===== src/rtl/display_pkg.sv =====
// Shared definitions for the output display: conversion FSM states,
// seven-segment patterns ({g,f,e,d,c,b,a}, active-high) and the
// double-dabble step used by the BCD converter.
package display_pkg;

  localparam int NUM_DIGITS = 4;

  typedef enum logic [1:0] {
    IDLE  = 2'd0,
    CONV  = 2'd1,
    LATCH = 2'd2
  } conv_state_e;

  localparam logic [6:0] SEG_BLANK = 7'h00;
  localparam logic [6:0] SEG_MINUS = 7'h40;

  localparam logic [6:0] SEG_DIGITS [10] = '{
    7'h3F, 7'h06, 7'h5B, 7'h4F, 7'h66,
    7'h6D, 7'h7D, 7'h07, 7'h7F, 7'h6F
  };

  // Non-decimal nibbles map to blank so a corrupted digit never lights garbage.
  function automatic logic [6:0] digit_to_seg(input logic [3:0] d);
    if (d < 4'd10) return SEG_DIGITS[d];
    return SEG_BLANK;
  endfunction

  // One double-dabble iteration on {bcd[11:0], bin[7:0]}: correct every
  // BCD nibble that would overflow on doubling, then shift left by one.
  function automatic logic [19:0] dabble_step(input logic [19:0] s);
    logic [19:0] a;
    a = s;
    for (int n = 0; n < 3; n++) begin
      if (a[8+4*n +: 4] >= 4'd5) a[8+4*n +: 4] = a[8+4*n +: 4] + 4'd3;
    end
    return {a[18:0], 1'b0};
  endfunction

endpackage


===== src/rtl/bin2bcd.sv =====
// Iterative 8-bit binary to 3-digit BCD converter (double dabble).
// IDLE -> CONV (8 cycles) -> LATCH (1 cycle) -> IDLE. A start pulse in any
// state restarts from the new operand, so an interrupted conversion never
// raises done. Handshake: start is a single-cycle request sampled on the
// clock edge; done is high for exactly the LATCH cycle of an uninterrupted
// conversion and bcd is valid whenever done is high.
module bin2bcd
  import display_pkg::*;
(
  input  logic        clk,
  input  logic        rst,
  input  logic        start,
  input  logic [7:0]  bin,
  output logic [11:0] bcd,
  output logic        busy,
  output logic        done
);

  conv_state_e state_q, state_d;
  logic [19:0] shift_q, shift_d;
  logic [2:0]  iter_q, iter_d;

  // State register
  always_ff @(posedge clk or negedge rst) begin
    if (!rst) state_q <= IDLE;
    else      state_q <= state_d;
  end

  // Next-state logic; start always wins so the last write is converted
  always_comb begin
    state_d = state_q;
    if (start) begin
      state_d = CONV;
    end else begin
      case (state_q)
        IDLE:    state_d = IDLE;
        CONV:    if (iter_q == 3'd7) state_d = LATCH;
        LATCH:   state_d = IDLE;
        default: state_d = IDLE;
      endcase
    end
  end

  // Shift register and iteration counter
  always_ff @(posedge clk or negedge rst) begin
    if (!rst) begin
      shift_q <= '0;
      iter_q  <= '0;
    end else begin
      shift_q <= shift_d;
      iter_q  <= iter_d;
    end
  end

  // Datapath next values: load operand on start, one dabble step per CONV cycle
  always_comb begin
    shift_d = shift_q;
    iter_d  = iter_q;
    if (start) begin
      shift_d = {12'd0, bin};
      iter_d  = 3'd0;
    end else if (state_q == CONV) begin
      shift_d = dabble_step(shift_q);
      iter_d  = iter_q + 3'd1;
    end
  end

  // Status outputs decoded from state
  always_comb begin
    busy = (state_q != IDLE);
    done = (state_q == LATCH) && !start;
    bcd  = shift_q[19:8];
  end

endmodule


===== src/rtl/output_display.sv =====
// CPU output register with 4-digit multiplexed seven-segment driver.
// A load captures the bus byte, bin2bcd converts it, and the result is
// copied into the display registers when conversion completes. Digits are
// scanned round-robin, SCAN_DIV clocks each, with leading-zero blanking.
// Optional build macro SIGNED_DISPLAY_EN adds a signed_mode input: negative
// bytes are shown as magnitude with a minus sign on the leftmost digit.
module output_display
  import display_pkg::*;
#(
  parameter int SCAN_DIV   = 1000,
  parameter bit SEG_ACT_LO = 1'b1
) (
  input  logic       clk,
  input  logic       rst,
  input  logic [7:0] data_in,
  input  logic       load,
`ifdef SIGNED_DISPLAY_EN
  input  logic       signed_mode,
`endif
  output logic [6:0] seg,
  output logic [3:0] dig_en,
  output logic       busy
);

  localparam int CNT_W = (SCAN_DIV > 1) ? $clog2(SCAN_DIV) : 1;
  localparam int IDX_W = $clog2(NUM_DIGITS);
  localparam logic [6:0]            SEG_OFF = SEG_ACT_LO ? 7'h7F : 7'h00;
  localparam logic [NUM_DIGITS-1:0] DIG_OFF = SEG_ACT_LO ? '1 : '0;

  logic [7:0]       out_reg_q, out_reg_d;
  logic             neg_d, neg_cur;
  logic [7:0]       conv_bin;
  logic [11:0]      conv_bcd;
  logic             conv_done;
  logic [11:0]      disp_bcd_q;
  logic             disp_neg_q;
  logic [CNT_W-1:0] scan_cnt_q;
  logic [IDX_W-1:0] dig_idx_q;
  logic [6:0]       seg_q, seg_d, pat;
  logic [NUM_DIGITS-1:0] dig_en_q, dig_en_d, onehot;

  // Output register follows the bus only while OI is asserted
  always_comb out_reg_d = load ? data_in : out_reg_q;

  always_ff @(posedge clk or negedge rst) begin
    if (!rst) out_reg_q <= '0;
    else      out_reg_q <= out_reg_d;
  end

`ifdef SIGNED_DISPLAY_EN
  logic mode_q, mode_d;

  // Signed mode is sampled together with the data byte
  always_comb mode_d = load ? signed_mode : mode_q;

  always_ff @(posedge clk or negedge rst) begin
    if (!rst) mode_q <= 1'b0;
    else      mode_q <= mode_d;
  end

  // neg_d describes the byte entering conversion, neg_cur the one held
  always_comb begin
    neg_d   = mode_d & out_reg_d[7];
    neg_cur = mode_q & out_reg_q[7];
  end
`else
  // Unsigned build: never negative
  always_comb begin
    neg_d   = 1'b0;
    neg_cur = 1'b0;
  end
`endif

  // Magnitude fed to the converter; -128 wraps to 8'h80, which is 128
  always_comb conv_bin = neg_d ? (8'd0 - out_reg_d) : out_reg_d;

  bin2bcd u_bin2bcd (
    .clk   (clk),
    .rst   (rst),
    .start (load),
    .bin   (conv_bin),
    .bcd   (conv_bcd),
    .busy  (busy),
    .done  (conv_done)
  );

  // Display registers change only on a completed, uninterrupted conversion
  always_ff @(posedge clk or negedge rst) begin
    if (!rst) begin
      disp_bcd_q <= '0;
      disp_neg_q <= 1'b0;
    end else if (conv_done) begin
      disp_bcd_q <= conv_bcd;
      disp_neg_q <= neg_cur;
    end
  end

  // Free-running scan counter; digit index advances on counter wrap
  always_ff @(posedge clk or negedge rst) begin
    if (!rst) begin
      scan_cnt_q <= '0;
      dig_idx_q  <= '0;
    end else if (scan_cnt_q == CNT_W'(SCAN_DIV - 1)) begin
      scan_cnt_q <= '0;
      dig_idx_q  <= dig_idx_q + IDX_W'(1);
    end else begin
      scan_cnt_q <= scan_cnt_q + CNT_W'(1);
    end
  end

  // Segment pattern for the selected digit with leading-zero blanking
  always_comb begin
    pat = SEG_BLANK;
    case (dig_idx_q)
      2'd0: pat = digit_to_seg(disp_bcd_q[3:0]);
      2'd1: if (disp_bcd_q[11:4] != 8'd0) pat = digit_to_seg(disp_bcd_q[7:4]);
      2'd2: if (disp_bcd_q[11:8] != 4'd0) pat = digit_to_seg(disp_bcd_q[11:8]);
      2'd3: if (disp_neg_q) pat = SEG_MINUS;
      default: pat = SEG_BLANK;
    endcase
    onehot   = {{(NUM_DIGITS-1){1'b0}}, 1'b1} << dig_idx_q;
    seg_d    = SEG_ACT_LO ? ~pat : pat;
    dig_en_d = SEG_ACT_LO ? ~onehot : onehot;
  end

  // Registered pin drivers; all-off while in reset
  always_ff @(posedge clk or negedge rst) begin
    if (!rst) begin
      seg_q    <= SEG_OFF;
      dig_en_q <= DIG_OFF;
    end else begin
      seg_q    <= seg_d;
      dig_en_q <= dig_en_d;
    end
  end

  always_comb begin
    seg    = seg_q;
    dig_en = dig_en_q;
  end

endmodule


===== config.mk =====
export PLATFORM = ihp-sg13g2
export DESIGN_NAME = output_display
export DESIGN_NICKNAME = d
export VERILOG_FILES = /design/src/rtl/display_pkg.sv /design/src/rtl/bin2bcd.sv /design/src/rtl/output_display.sv
export SDC_FILE = /design/constraint.sdc
export NUM_CORES = 1
export LEC_CHECK = 0
export BUFFER_PORTS_ARGS = -buffer_cell sg13g2_buf_2
export CORE_MARGIN = 18
export CORE_UTILIZATION = 55
export DETAILED_ROUTE_END_ITERATION = 10
export PLACE_DENSITY = 0.76
export SYNTH_ARGS = -nofsm -noshare
export SYNTH_HDL_FRONTEND = slang
export SYNTH_SLANG_ARGS = --single-unit

===== constraint.sdc =====
create_clock -name clk -period 1.6 [get_ports clk]
set_input_delay 0.08 -clock clk [delete_from_list [all_inputs] [get_ports clk]]
set_output_delay 0.08 -clock clk [all_outputs]
set_load 0.02 [all_outputs]

# ---- Word-level counts from Yosys, hierarchy flattened
# Memory sizes are Yosys's and may differ from the RTL's.
# Index checks and enable logic that the tools add are counted.
dict set report totals {
  rom_bits 336
  out_inout_bits 12
  n_memories 3
  ff_bits 68
  elab_cells 83
}
# name words width read_ports rd_clocked_by_memory_dff write_ports line_no
set memory_table {}
lappend memory_table {{(no name shown)} 16 7 1 0 0 display_pkg.sv:24} ;# if (d < 4'd10) return SEG_DIGITS[d];
lappend memory_table {{(no name shown)} 16 7 1 0 0 display_pkg.sv:24}
lappend memory_table {{(no name shown)} 16 7 1 0 0 display_pkg.sv:24}
dict set report classes {
  magnitude_cmp 9
  n_reduce_logical 7
  n_eq_ne 8
  addsub 6
  bitwise_logic 5
  n_shift 1
  n_mux 35
}
# cell n
set ops {}
lappend ops {{7-bit 2-to-1 mux} 14}
lappend ops {{20-bit 2-to-1 mux} 2}
lappend ops {{7-bit case mux with 4 select lines} 1}
lappend ops {{5-bit greater-or-equal comparator, second input constant} 3}
lappend ops {{4-bit inverter with 5-bit output} 3}
lappend ops {{4-bit by 3-bit greater-or-equal comparator with 1-bit output, second input constant} 3}
lappend ops {{4-bit < comparator, second input constant} 3}
lappend ops {{10-bit by 1-bit adder with 10-bit output, second input constant} 1}
lappend ops {{10-bit equality test, second input constant} 1}
lappend ops {{10-bit 2-to-1 mux} 1}
lappend ops {{3-bit 2-to-1 mux} 3}
lappend ops {{4-bit by 2-bit adder with 4-bit output, second input constant} 2}
lappend ops {{1-bit 2-to-1 mux} 8}
lappend ops {{4-bit 2-to-1 mux} 2}
lappend ops {{8-bit 2-to-1 mux} 1}
lappend ops {{8-bit nonzero test} 1}
lappend ops {{7-bit inverter} 1}
lappend ops {{2-bit equality test, second input constant} 3}
lappend ops {{2-bit 2-to-1 mux} 3}
lappend ops {{2-bit by 1-bit equality test with 1-bit output, second input constant} 2}
lappend ops {{4-bit inverter} 1}
lappend ops {{2-bit nonzero test} 2}
lappend ops {{4-bit nonzero test} 1}
lappend ops {{1-bit by 2-bit left shift with 4-bit output, first input constant} 1}
lappend ops {{8 further kinds} 8}

# ---- Logic depth before layout (Yosys ltp)
# Gate-level depths: netlist (run 1).
dict set report logic_depth {
  ltp_word 9
  ltp_mapped 6
  ltp_nobuf 4
}

# ---- Cells and area by module
# Synthesis (run 1) repeated with hierarchy kept, for this count alone.
dict set report hier_totals {
  hier_cells 374
  hier_area_um2 6451.8
}
# mod instances cells_per_inst area_per_inst_um2
set by_module_without_submodules {}
lappend by_module_without_submodules {output_display 1 231 3980.7}
lappend by_module_without_submodules {bin2bcd 1 143 2471.1}

# ---- Worst setup path after synthesis (run 1)
# OpenSTA, ideal clock, no wires.
dict set report synth_path {
  path_kind {reg2reg}
  from {register scan_cnt_q[0]}
  to {register dig_idx_q[1]}
  slack_ps 667
  setup_time_ps 124
  arrival_time_ps 809
  path_stages_with_launch 5
  period_less_slack_ps 933
  cell_sequence {dfrbpq_1 -> nand3_1 -> nor4_2 -> nand2_2 -> xnor2_1}
}
dict set report synth_via {
  elab_chain_cells 1
}
# element line_no
set synth_rtl {}
lappend synth_rtl {{start: declaration} output_display.sv:37} ;# logic [CNT_W-1:0] scan_cnt_q;
lappend synth_rtl {{start signal: assignment} output_display.sv:107} ;# scan_cnt_q <= scan_cnt_q + CNT_W'(1);
lappend synth_rtl {{10-bit equality test} output_display.sv:103} ;# end else if (scan_cnt_q == CNT_W'(SCAN_DIV - 1)) begin
lappend synth_rtl {{end signal: assignment} output_display.sv:105} ;# dig_idx_q <= dig_idx_q + IDX_W'(1);
lappend synth_rtl {{end: declaration} output_display.sv:38} ;# logic [IDX_W-1:0] dig_idx_q;
# No other way between the ends.
# A chain may end at the register's enable or synchronous reset.

# ---- Worst setup path in the final report (run 1)
dict set report layout_path {
  from {input port data_in[0]}
  to {register u_bin2bcd.shift_q[0]}
}
dict set report layout_via {
  elab_chain_cells 2
}
# element line_no
set layout_rtl {}
lappend layout_rtl {{start: declaration} output_display.sv:15} ;# input logic [7:0] data_in,
lappend layout_rtl {{8-bit 2-to-1 mux} output_display.sv:43} ;# always_comb out_reg_d = load ? data_in : out_reg_q;
lappend layout_rtl {{20-bit 2-to-1 mux} bin2bcd.sv:59} ;# if (start) begin
lappend layout_rtl {{end signal: assignment} bin2bcd.sv:50} ;# shift_q <= shift_d;
lappend layout_rtl {{end: declaration} bin2bcd.sv:20} ;# logic [19:0] shift_q, shift_d;
# No other way between the ends.

==> results of run 1 <==
-- per-layer routing --
layer	part of all wire, %	routed length, µm
Metal4	2.7	226
Metal5	0	0
Metal2	55	4710
Metal3	42	3580
-- power by group through the flow --
| stage | Sequential [mW] | Combinational [mW] | Clock [mW] |
|---|---|---|---|
| floorplan | 2.11 | 0.135 | 0 |
| global placement | 2.12 | 0.190 | 0 |
| detailed placement | 2.12 | 0.196 | 0 |
| CTS | 2.10 | 0.213 | 1.19 |
| global route | 2.11 | 0.238 | 1.27 |
| finish | 2.10 | 0.213 | 1.17 |
-- area by class of cell --
type	instances	area, µm²
Fill cell	481	3370
Clock inverter	4	21.8
Multi-Input combinational cell	236	2510
Clock buffer	17	392
Inverter	28	152
Timing Repair Buffer	64	606
Sequential cell	60	2940
-- repair_timing --
action                                 4_1_cts  5_1_grt
hold buffers                                11        0
setup buffers                                0        0
endpoints found under the hold margin       11        0
-- synth_stat cells --
| cell type | instances | share of area, % |
|---|---|---|
| nand3_1 | 15 | 2.4 |
| and3_1 | 2 | 0.44 |
| nand2_2 | 1 | 0.19 |
| a21oi_1 | 19 | 3.0 |
| nor4_2 | 1 | 0.38 |
| nand2b_1 | 16 | 2.5 |
| nand4_1 | 4 | 0.75 |
| a221oi_1 | 7 | 1.8 |
| inv_1 | 28 | 2.6 |
| nor3_1 | 8 | 1.3 |
| or2_1 | 7 | 1.1 |
| nor2b_1 | 7 | 1.1 |
| nand2_1 | 19 | 2.4 |
| xor2_1 | 10 | 2.5 |
| buf_8 | 1 | 0.41 |
| a22oi_1 | 8 | 1.5 |
| xnor2_1 | 8 | 2.0 |
| buf_4 | 1 | 0.25 |
| nor3_2 | 1 | 0.28 |
| o21ai_1 | 29 | 4.6 |
| buf_1 | 11 | 1.4 |
| or3_1 | 1 | 0.22 |
| a21o_1 | 5 | 1.1 |
| nor2_1 | 31 | 3.9 |
| or3_2 | 1 | 0.25 |
| dfrbpq_1 | 60 | 51 |
| buf_2 | 5 | 0.79 |
| and2_1 | 6 | 0.94 |
| mux2_1 | 26 | 8.2 |
| nand3b_1 | 4 | 0.88 |
-- path summary, 6_finish.rpt --
check / slack, ns / end / cells past startpoint
setup / recovery: 0.44 / u_bin2bcd.shift_q[0]$_DFFE_PN0P_ / 6
hold / removal: 0.02 / u_bin2bcd.shift_q[1]$_DFFE_PN0P_ / 2
min in group asynchronous: 0.32 / u_bin2bcd.shift_q[1]$_DFFE_PN0P_ / 2
hold reg to reg: 0.30 / scan_cnt_q[2]$_DFF_PN0_ / 1
max in group asynchronous: 0.75 / scan_cnt_q[6]$_DFF_PN0_ / 4
setup reg to reg: 0.49 / u_bin2bcd.shift_q[0]$_DFFE_PN0P_ / 4
-- cell families after synthesis --
family                    share of synthesized area (%)
and+or+nand+nor                                    19.0
AOI/OAI and AO/OA                                  11.9
DFF                                                50.9
muxes                                              8.18
xor gates and xnor gates                           4.53
buffers and inverters                              5.47
-- state kept, by name, summed over array words and instances (netlist names) --
name,cells
seg,7
scan_cnt_q,10
u_bin2bcd.iter_q,3
u_bin2bcd.state_q,2
u_bin2bcd.shift_q,20
dig_idx_q,2
dig_en,4
disp_bcd_q,12
-- metrics by stage --
| stage | utilization [%] | setup slack (ns) |
|---|---|---|
| 3_3_place_gp | 60.3 | 0.579 |
| 3_5_place_dp | 60.3 | 0.499 |
| 4_1_cts | 66.3 | 0.477 |
| 6_report | 66.3 | 0.436 |
| 2_1_floorplan | - | 0.667 |
| 5_1_grt | 66.3 | 0.387 |
==> flow_summary.json, run 1 <==
{
  "htreeDepth": 4,
  "critPathCaptureType": "register",
  "ys_seq_area_share_pct": 50.9,
  "n_antenna_cell": 0,
  "synth_area_mm2": 0.00577,
  "power_frac_comb_pct": 6.1,
  "finalSetupViolCount": 0,
  "rsz0062_at_grt": "no",
  "taps": 0,
  "finalCritPeriodShare_pct": 72.8,
  "clk_pin_slew_worst_paths_ns": 0.03,
  "final-max-slew-violation-count": 0,
  "power.internal_mw": 2.93,
  "nets": 418,
  "required_ns": 1.81,
  "final_cell_mix": "dfrbpq_1 (60), inv_1 (32), nor2_1 (31), buf_1 (30), o21ai_1 (29)",
  "setup-tns-final_ns": 0,
  "final_area_mm2": 0.00663,
  "grt_max_degree": 17,
  "ys_ff_latch": 60,
  "min-delay-start": "load",
  "dp_hpwl_um": 6270,
  "vias_per_cell": 6.00,
  "core_mm2": 0.0100,
  "postSynthCellCount": 342,
  "p_per_area_mw_per_mm2": 526,
  "p_leak_nw": 254,
  "yosysUniqueCellTypes": 30,
  "crit_family": "buffers and inverters",
  "startpoint_type": "primary input",
  "gr-total-overflow": 0,
  "fmax_mhz": 859,
  "p_total_mw": 3.49,
  "drt-total-wl_um": 8520,
  "clkSinkCount": 60,
  "antenna_found_initial": 0,
  "drt_pre_antenna_iters": 4,
  "place_area_mm2": 0.00603,
  "r2r_start": "u_bin2bcd.state_q[0]$_DFFE_PN0P_",
  "io_pins": 23,
  "swShare_pct": 15.9,
  "grt_util_metal3_pct": 9.51,
  "final_common_cell": "dfrbpq_1",
  "syn_avg_cell_area_um2": 16.9,
  "cp_cell_sequence": "dlygate4sd3_1 > buf_2 > nand2_1 > dlygate4sd3_1 > o21ai_1 > dlygate4sd3_1",
  "worstSetupPathType": "in -> reg",
  "pwr-share-seq_pct": 60.3,
  "p_switching_mw": 0.553,
  "fp.dieH_um": 138,
  "io_buffer_count": 22,
  "holdWs_ns": 0.0223,
  "grt_usage_pct": 6.71,
  "start_util_pct": 57.7,
  "final_cell_count_no_fill": 409,
  "drv_fanout": 1,
  "drive_gt1_share_pct": 10.8,
  "tightest_slew_ns": 0.326,
  "path_buf_inv": 4,
  "yosysWarnings": 1,
  "critPathSlowestCell": "dlygate4sd3_1",
  "worstHoldPathType": "in -> reg",
  "crit_path_max_incr_delay_ns": 0.39,
  "die_area_mm2": 0.0192,
  "grt_util_metal2_pct": 18.5,
  "status": "finished, violations left",
  "ant_nets": 0,
  "use_metal4_pct": 0,
  "grt_pass1_vias": 2449,
  "gp_congestion": 0.490,
  "cts_tree": "built",
  "first_iter_violations": 278,
  "path_max_fanout": 1,
  "clk_latency_ns": 0.33,
  "startpoint": "data_in[0]",
  "top_usage_layer": "Metal2",
  "violations": "max-fanout violations",
  "drcViolationCount": 0,
  "cts_resized": 0,
  "rows": 26,
  "cts_buffers": 17,
  "fin_crit_ns": 1.16,
  "peakVddDrop_mv": 3.07,
  "cts_buffer_depth": 2,
  "dpl.cell_count": 377,
  "ctsRootBufferMaster": "buf_4",
  "drv_cap": 0,
  "final_hold_viol_count": 0,
  "vias": 2453,
  "cp_data_arrival_time_ns": 1.38,
  "layout-area-overhead-vs-synth_pct": 14.8,
  "die_width_um": 138,
  "power_frac_clock_pct": 33.6,
  "crit_top_cell": "dlygate4sd3_1",
  "wl_per_cell_um": 20.8,
  "grt_pass1_wl_um": 14600,
  "finClkSkew_ns": 0.00318,
  "syn_nets": 353,
  "relSlewSlack_pct": 87.0
}
No activity file was read; power rests on OpenSTA's default activity.
==> run 2: changes to the inputs <==
ABC_AREA = 1   (was not set)
CORE_UTILIZATION = 53   (was 55)
PLACE_DENSITY = 0.78   (was 0.76)
clock period = 1 ns   (was 1.6 ns; I/O delays follow)
==> run 2 against run 1 <==
- clock skew is 0.0023 ns higher
- wire length is 4.8% lower
- die area is 3.3% lower
- synthesized cell count is 4.7% higher
- design area is 3.8% lower
- count of clock-buffer cells in the layout stayed put
- via count is 0.69% higher
- final cell count is 7.8% higher
- the flow still finishes with violations (max-fanout violations)
- critical path depth is 1 higher
- register-to-register slack worse by 0.43 ns
- critical endpoint is now scan_cnt_q[8]$_DFF_PN0_
- worst hold slack better by 0.24 ns
- global-route usage is 0.13 points lower
==> flow_summary.json, run 2 <==
{
  "reg2reg_slack_ns": 0.06,
  "io_pins": 23,
  "final_cell_mix": "nand2_1 (88), inv_1 (61), dfrbpq_1 (60), o21ai_1 (50)",
  "dpl.cell_count": 404,
  "clk_pin_slew_worst_paths_ns": 0.03,
  "violations": "max-fanout violations",
  "clkSinkCount": 60,
  "min_path_cells": 3,
  "dp_hpwl_um": 5890,
  "ant_nets": 0,
  "layout-area-overhead-vs-synth_pct": 20.0,
  "finClkSkew_ns": 0.00547,
  "critPathCaptureType": "register",
  "peakVddDrop_mv": 9.89,
  "reg.largest.list": "u_bin2bcd.shift_q x20, disp_bcd_q x12, scan_cnt_q x10",
  "postSynthCellCount": 358,
  "status": "finished, violations left",
  "relSlewSlack_pct": 89.4,
  "die_area_mm2": 0.0185,
  "antenna_found_initial": 0,
  "taps": 0,
  "top_usage_layer": "Metal2",
  "finalSetupViolCount": 0,
  "first_iter_violations": 155,
  "vias": 2470,
  "cts_buffers": 17,
  "place_area_mm2": 0.00573,
  "p_leak_nw": 254,
  "top_register": "u_bin2bcd.shift_q",
  "finalCritPeriodShare_pct": 94.3,
  "holdWs_ns": 0.267,
  "fmax_mhz": 1060,
  "path_max_fanout": 4,
  "p_per_area_mw_per_mm2": 835,
  "drt-total-wl_um": 8120,
  "grt_util_metal2_pct": 17.1,
  "required_ns": 1.22,
  "synthTopCellsByArea": "dfrbpq_1 (55%), nand2_1 (12%), o21ai_1 (8.5%)",
  "wl_per_cell_um": 18.4,
  "place_ws_ns": 0.0470,
  "ys.flop_type": "dfrbpq_1",
  "worstSetupPathType": "reg -> reg",
  "cts_tree": "built",
  "synth_area_mm2": 0.00532,
  "n_antenna_cell": 0,
  "cts_buffer_depth": 2,
  "cp_data_arrival_time_ns": 1.16,
  "clk_latency_ns": 0.33,
  "syn_avg_cell_area_um2": 14.8,
  "yosys.area.top_type_share_pct": 55.3,
  "worstHoldPathType": "in -> reg",
  "gp_congestion": 0.487,
  "reg2regPathDepth": 7,
  "final_core_util_pct": 65.0,
  "ctsRootBufferMaster": "buf_4",
  "io_buffer_count": 22,
  "setup_slack_ns": 0.0570,
  "nets": 450,
  "drv_cap": 0,
  "gr-total-overflow": 0,
  "startpoint_type": "register",
  "synth_top_area_cell": "dfrbpq_1",
  "use_metal4_pct": 0,
  "fin_crit_ns": 0.943,
  "drcViolationCount": 0,
  "tightest_slew_ns": 0.266,
  "htreeDepth": 4,
  "final_hold_viol_count": 0,
  "start_util_pct": 54.2,
  "grt_pass1_vias": 2411,
  "final-max-slew-violation-count": 0,
  "rows": 26,
  "syn_nets": 369,
  "drv_fanout": 1,
  "synth_common_cells": "nand2_1 (88), dfrbpq_1 (60), inv_1 (58), o21ai_1 (50), nand3_1 (24)",
  "grt_util_metal3_pct": 10.1,
  "yosysUniqueCellTypes": 25,
  "grt_pass1_wl_um": 13500,
  "fp.dieH_um": 136,
  "ys_ff_latch": 60,
  "yosysMostFrequentCell": "nand2_1",
  "core_mm2": 0.00981,
  "drive_gt1_share_pct": 13.6,
  "drt_pre_antenna_iters": 4,
  "vias_per_cell": 5.60,
  "ys_seq_area_share_pct": 55.3,
  "final_area_mm2": 0.00638,
  "grt_usage_pct": 6.58,
  "grt_max_degree": 17,
  "yosysWarnings": 1,
  "final_common_cell": "nand2_1",
  "largest_reg_flops": 20,
  "die_width_um": 136,
  "setup-tns-final_ns": 0,
  "p_total_mw": 5.32,
  "final_cell_count_no_fill": 441
}
run 2: changes by cell type after synthesis, moves of 6 or more:
cell and delta:
o21ai_1 +21, inv_1 +30, mux2_1 -25, nand2b_1 -11
xor2_1 -9, nand2_1 +69, a21oi_1 -8, and2_1 -6
nor2_1 -10, a221oi_1 -7, nand3_1 +9, or2_1 -7
run 2: routing by layer:
metal	routed length [µm]	up-vias	share of wire, %
Metal2	4520	1080	56
Metal3	3420	33	42
Metal5	0	-	0
Metal1	-	1357	-
Metal4	174	0	2.1
run 2: kinds of logic after synthesis:
logic type,count (synthesis),share of synthesized area [%]
DFF,60,55.3
muxes,1,0.341
AOI/OAI and AO/OA,70,12.4
xor gates and xnor gates,6,1.64
and+or+nand+nor,155,23.3
buffers and inverters,66,7.07
run 2: final timing paths:
check,from,endpoint
min,load,u_bin2bcd.state_q[1]$_DFFE_PN0P_
min in group asynchronous,rst,u_bin2bcd.shift_q[17]$_DFFE_PN0P_
min reg2reg,scan_cnt_q[0]$_DFF_PN0_,scan_cnt_q[0]$_DFF_PN0_
max in group asynchronous,rst,u_bin2bcd.shift_q[12]$_DFFE_PN0P_
max reg2reg,scan_cnt_q[0]$_DFF_PN0_,scan_cnt_q[8]$_DFF_PN0_
max,scan_cnt_q[0]$_DFF_PN0_,scan_cnt_q[8]$_DFF_PN0_
run 2: area by class of cell:
cell class | count | area (µm²)
multi-input cells | 232 | 2010
fillers | 489 | 3430
repair buffers | 69 | 688
flip-flops and latches | 60 | 2940
inverters | 59 | 325
clock buffers | 17 | 392
clock inverters | 4 | 21.8
run 2: where the power goes:
group	switching (mW)	total, mW	internal (mW)
combinational	0.0990	0.177	0.0778
sequential	0.0192	3.27	3.25
clock	0.665	1.88	1.21
total	0.784	5.32	4.54
run 2: worst max-delay path, stage by stage (launching register included):
cell and delay, ns:
dfrbpq_1 0.21, nand3_1 0.10, buf_4 0.10, nor3_2 0.13, nand3_1 0.13, buf_1 0.09
nand2_1 0.04, nor2_1 0.04
run 2: timing repair:
action,CTS,global route
hold endpoints to repair,13,0
setup buffers,0,5
hold buffers,11,0
resized for setup,0,4
endpoints found under the setup margin,0,16
==> run 3: changes to the inputs <==
CORE_UTILIZATION = 54   (was 53)
SYNTH_HIERARCHICAL = 1   (was not set)
==> run 3 against run 2 <==
- the run still ends with max-fanout violations unresolved
- clock skew is 0.0022 ns lower
- register-to-register slack hardly changed
- die area increased by 9.9%
- final cell count is 9.3% higher
- design area increased by 11%
- utilization is 0.58 points higher
- count of clock-buffer cells in the layout stayed put
- first-iteration DRC count grew 45%
- largest cell class unchanged
==> flow_summary.json, run 3 <==
{
  "status": "finished, violations left",
  "violations": "max-fanout violations",
  "antenna_found_initial": 0,
  "ys_ff_latch": 68,
  "route.metal3.wl_um": 3760,
  "place_area_mm2": 0.00641,
  "wl_metal2_um": 4840,
  "grt_pass1_vias": 2753,
  "synth_common_cells": "nand2_1 (95), dfrbpq_1 (68), inv_1 (51), o21ai_1 (35), nand3_1 (31)",
  "power.internal_mw": 5.21,
  "wl_per_cell_um": 18.5,
  "drcViolationCount": 0,
  "dp_hpwl_um": 6630,
  "peakVddDrop_mv": 6.38,
  "clk_pin_slew_worst_paths_ns": 0.03,
  "gp_congestion": 0.465,
  "final_hold_viol_count": 0,
  "io_buffer_count": 22,
  "fin_crit_ns": 0.942,
  "swShare_pct": 16.4,
  "yosysMostFrequentCell": "nand2_1",
  "final_common_cell": "nand2_1",
  "final_cell_mix": "nand2_1 (95), dfrbpq_1 (66), inv_1 (63), o21ai_1 (35), buf_2 (33)",
  "power_frac_clock_pct": 31.7,
  "syn_avg_cell_area_um2": 15.3,
  "required_ns": 1.21,
  "rows": 27,
  "fp.dieH_um": 143,
  "clk_latency_ns": 0.33,
  "final-max-slew-violation-count": 0,
  "final_area_mm2": 0.00710,
  "cts_buffers": 17,
  "cts_tree": "built",
  "path_max_fanout": 4,
  "p_per_area_mw_per_mm2": 878,
  "ctsRootBufferMaster": "buf_4",
  "dr_wl_metal4_um": 333,
  "start_util_pct": 56.8,
  "critPathCaptureType": "register",
  "p_switching_mw": 1.02,
  "first_iter_violations": 224,
  "synth_area_mm2": 0.00615,
  "syn_nets": 414,
  "fmax_mhz": 1060,
  "pwr-share-seq_pct": 61.9,
  "drv_cap": 0,
  "relSlewSlack_pct": 91.9,
  "ant_nets": 0,
  "finalCritPeriodShare_pct": 94.2,
  "worstHoldPathType": "reg -> reg",
  "cts_buffer_depth": 2,
  "htreeDepth": 4,
  "taps": 0,
  "ys_seq_area_share_pct": 54.2,
  "largest_reg_flops": 20,
  "ys.flop_type": "dfrbpq_1",
  "tightest_slew_ns": 0.202,
  "synthTopCellsByArea": "dfrbpq_1 (54%), nand2_1 (11%), o21ai_1 (5.2%)",
  "grt_usage_pct": 6.44,
  "clkSinkCount": 68,
  "finalSetupViolCount": 0,
  "yosys.area.top_type_share_pct": 54.2,
  "top_register": "u_bin2bcd/shift_q",
  "startpoint_type": "register",
  "grt_pass1_wl_um": 15000,
  "worstSetupPathType": "reg -> reg",
  "die_area_mm2": 0.0204,
  "power_frac_comb_pct": 6.3,
  "vias_per_cell": 5.58,
  "postSynthCellCount": 403,
  "nets": 483,
  "cp_data_arrival_time_ns": 1.16,
  "drt-total-wl_um": 8940,
  "p_leak_nw": 274,
  "die_width_um": 143,
  "drt_pre_antenna_iters": 4,
  "layout-area-overhead-vs-synth_pct": 15.5,
  "drive_gt1_share_pct": 16.0,
  "finClkSkew_ns": 0.00329,
  "n_antenna_cell": 0,
  "yosysWarnings": 4,
  "core_mm2": 0.0108,
  "vias": 2690,
  "synth_top_area_cell": "dfrbpq_1",
  "grt_max_degree": 17,
  "yosysUniqueCellTypes": 29,
  "reg.largest.list": "u_bin2bcd/shift_q x20, disp_bcd_q x12, scan_cnt_q x10",
  "gr-total-overflow": 0,
  "drv_fanout": 1,
  "p_total_mw": 6.24,
  "io_pins": 23
}
[run 3: repair_timing]
item                                   4_1_cts  5_1_grt
hold buffers                                10        0
setup buffers                                0        5
endpoints found under the hold margin       12        0
setup endpoints to repair                    0       13
gates resized for setup                      0        7
[run 3: cell families (layout without fill, tap and decap cells)]
family	Yosys count	count (layout)	share of synthesized area, %
AO/OA/AOI/OAI	55	55	8.35
AND/OR/NAND/NOR	185	185	24.4
flip-flops	68	68	54.2
XOR/XNOR	7	7	1.65
buffers and inverters	80	159	9.03
multiplexers	8	8	2.36
[run 3: final cells by class]
class / count / area, µm²
clock buffers: 17 / 392
repair buffers: 72 / 689
inverters: 58 / 336
clock inverters: 12 / 65.3
flip-flops and latches: 68 / 3330
fillers: 536 / 3730
multi-input cells: 255 / 2280
[run 3: path summary, 6_finish.rpt]
path	startpoint	to	slack [ns]	cells past startpoint
max	scan_cnt_q[2]$_DFF_PN0_	scan_cnt_q[7]$_DFF_PN0_	0.06	6
min	scan_cnt_q[0]$_DFF_PN0_	scan_cnt_q[0]$_DFF_PN0_	0.27	1
max reg2reg	scan_cnt_q[2]$_DFF_PN0_	scan_cnt_q[7]$_DFF_PN0_	0.06	6
min reg2reg	scan_cnt_q[0]$_DFF_PN0_	scan_cnt_q[0]$_DFF_PN0_	0.27	1
max in group asynchronous	rst	out_reg_q[4]$_DFF_PN0_	0.32	4
min in group asynchronous	rst	scan_cnt_q[3]$_DFF_PN0_	0.37	3
[run 3: per-layer routing]
metal   global-route usage, %  vias up  part of all wire, %
Metal5                      0        -                    0
Metal4                  0.275        0                  3.7
Metal3                   10.0       67                   42
Metal2                   16.2     1150                   54
Metal1                      -     1473                    -
[run 3: power groups by stage]
stage / logic, mW / clock network [mW] / registers [mW]
finish: 0.394 / 1.98 / 3.86
global placement: 0.357 / 0 / 3.89
detailed placement: 0.369 / 0 / 3.89
floorplan: 0.244 / 0 / 3.88
global route: 0.441 / 2.17 / 3.87
CTS: 0.396 / 2.02 / 3.86
[run 3: metrics by stage]
stage               hold slack, ns  utilization [%]  setup slack (ns)  instances  TNS [ns]
floorplan                    0.147                -             0.166        403         0
global placement             0.256             59.2            0.0830        438         0
detailed placement           0.258             59.2            0.0386        438         0
CTS                          0.280             65.0            0.0233        477         0
global route                 0.277             65.6          -0.00868        482   -0.0136
finish                       0.266             65.6            0.0578        482         0
[run 3: critical path, stage by stage (launching register included)]
cell,delay [ns]
dfrbpq_1,0.20
nand3_1,0.19
nor3_2,0.18
buf_2,0.13
nand3_1,0.07
nand2_1,0.04
nor2_1,0.03
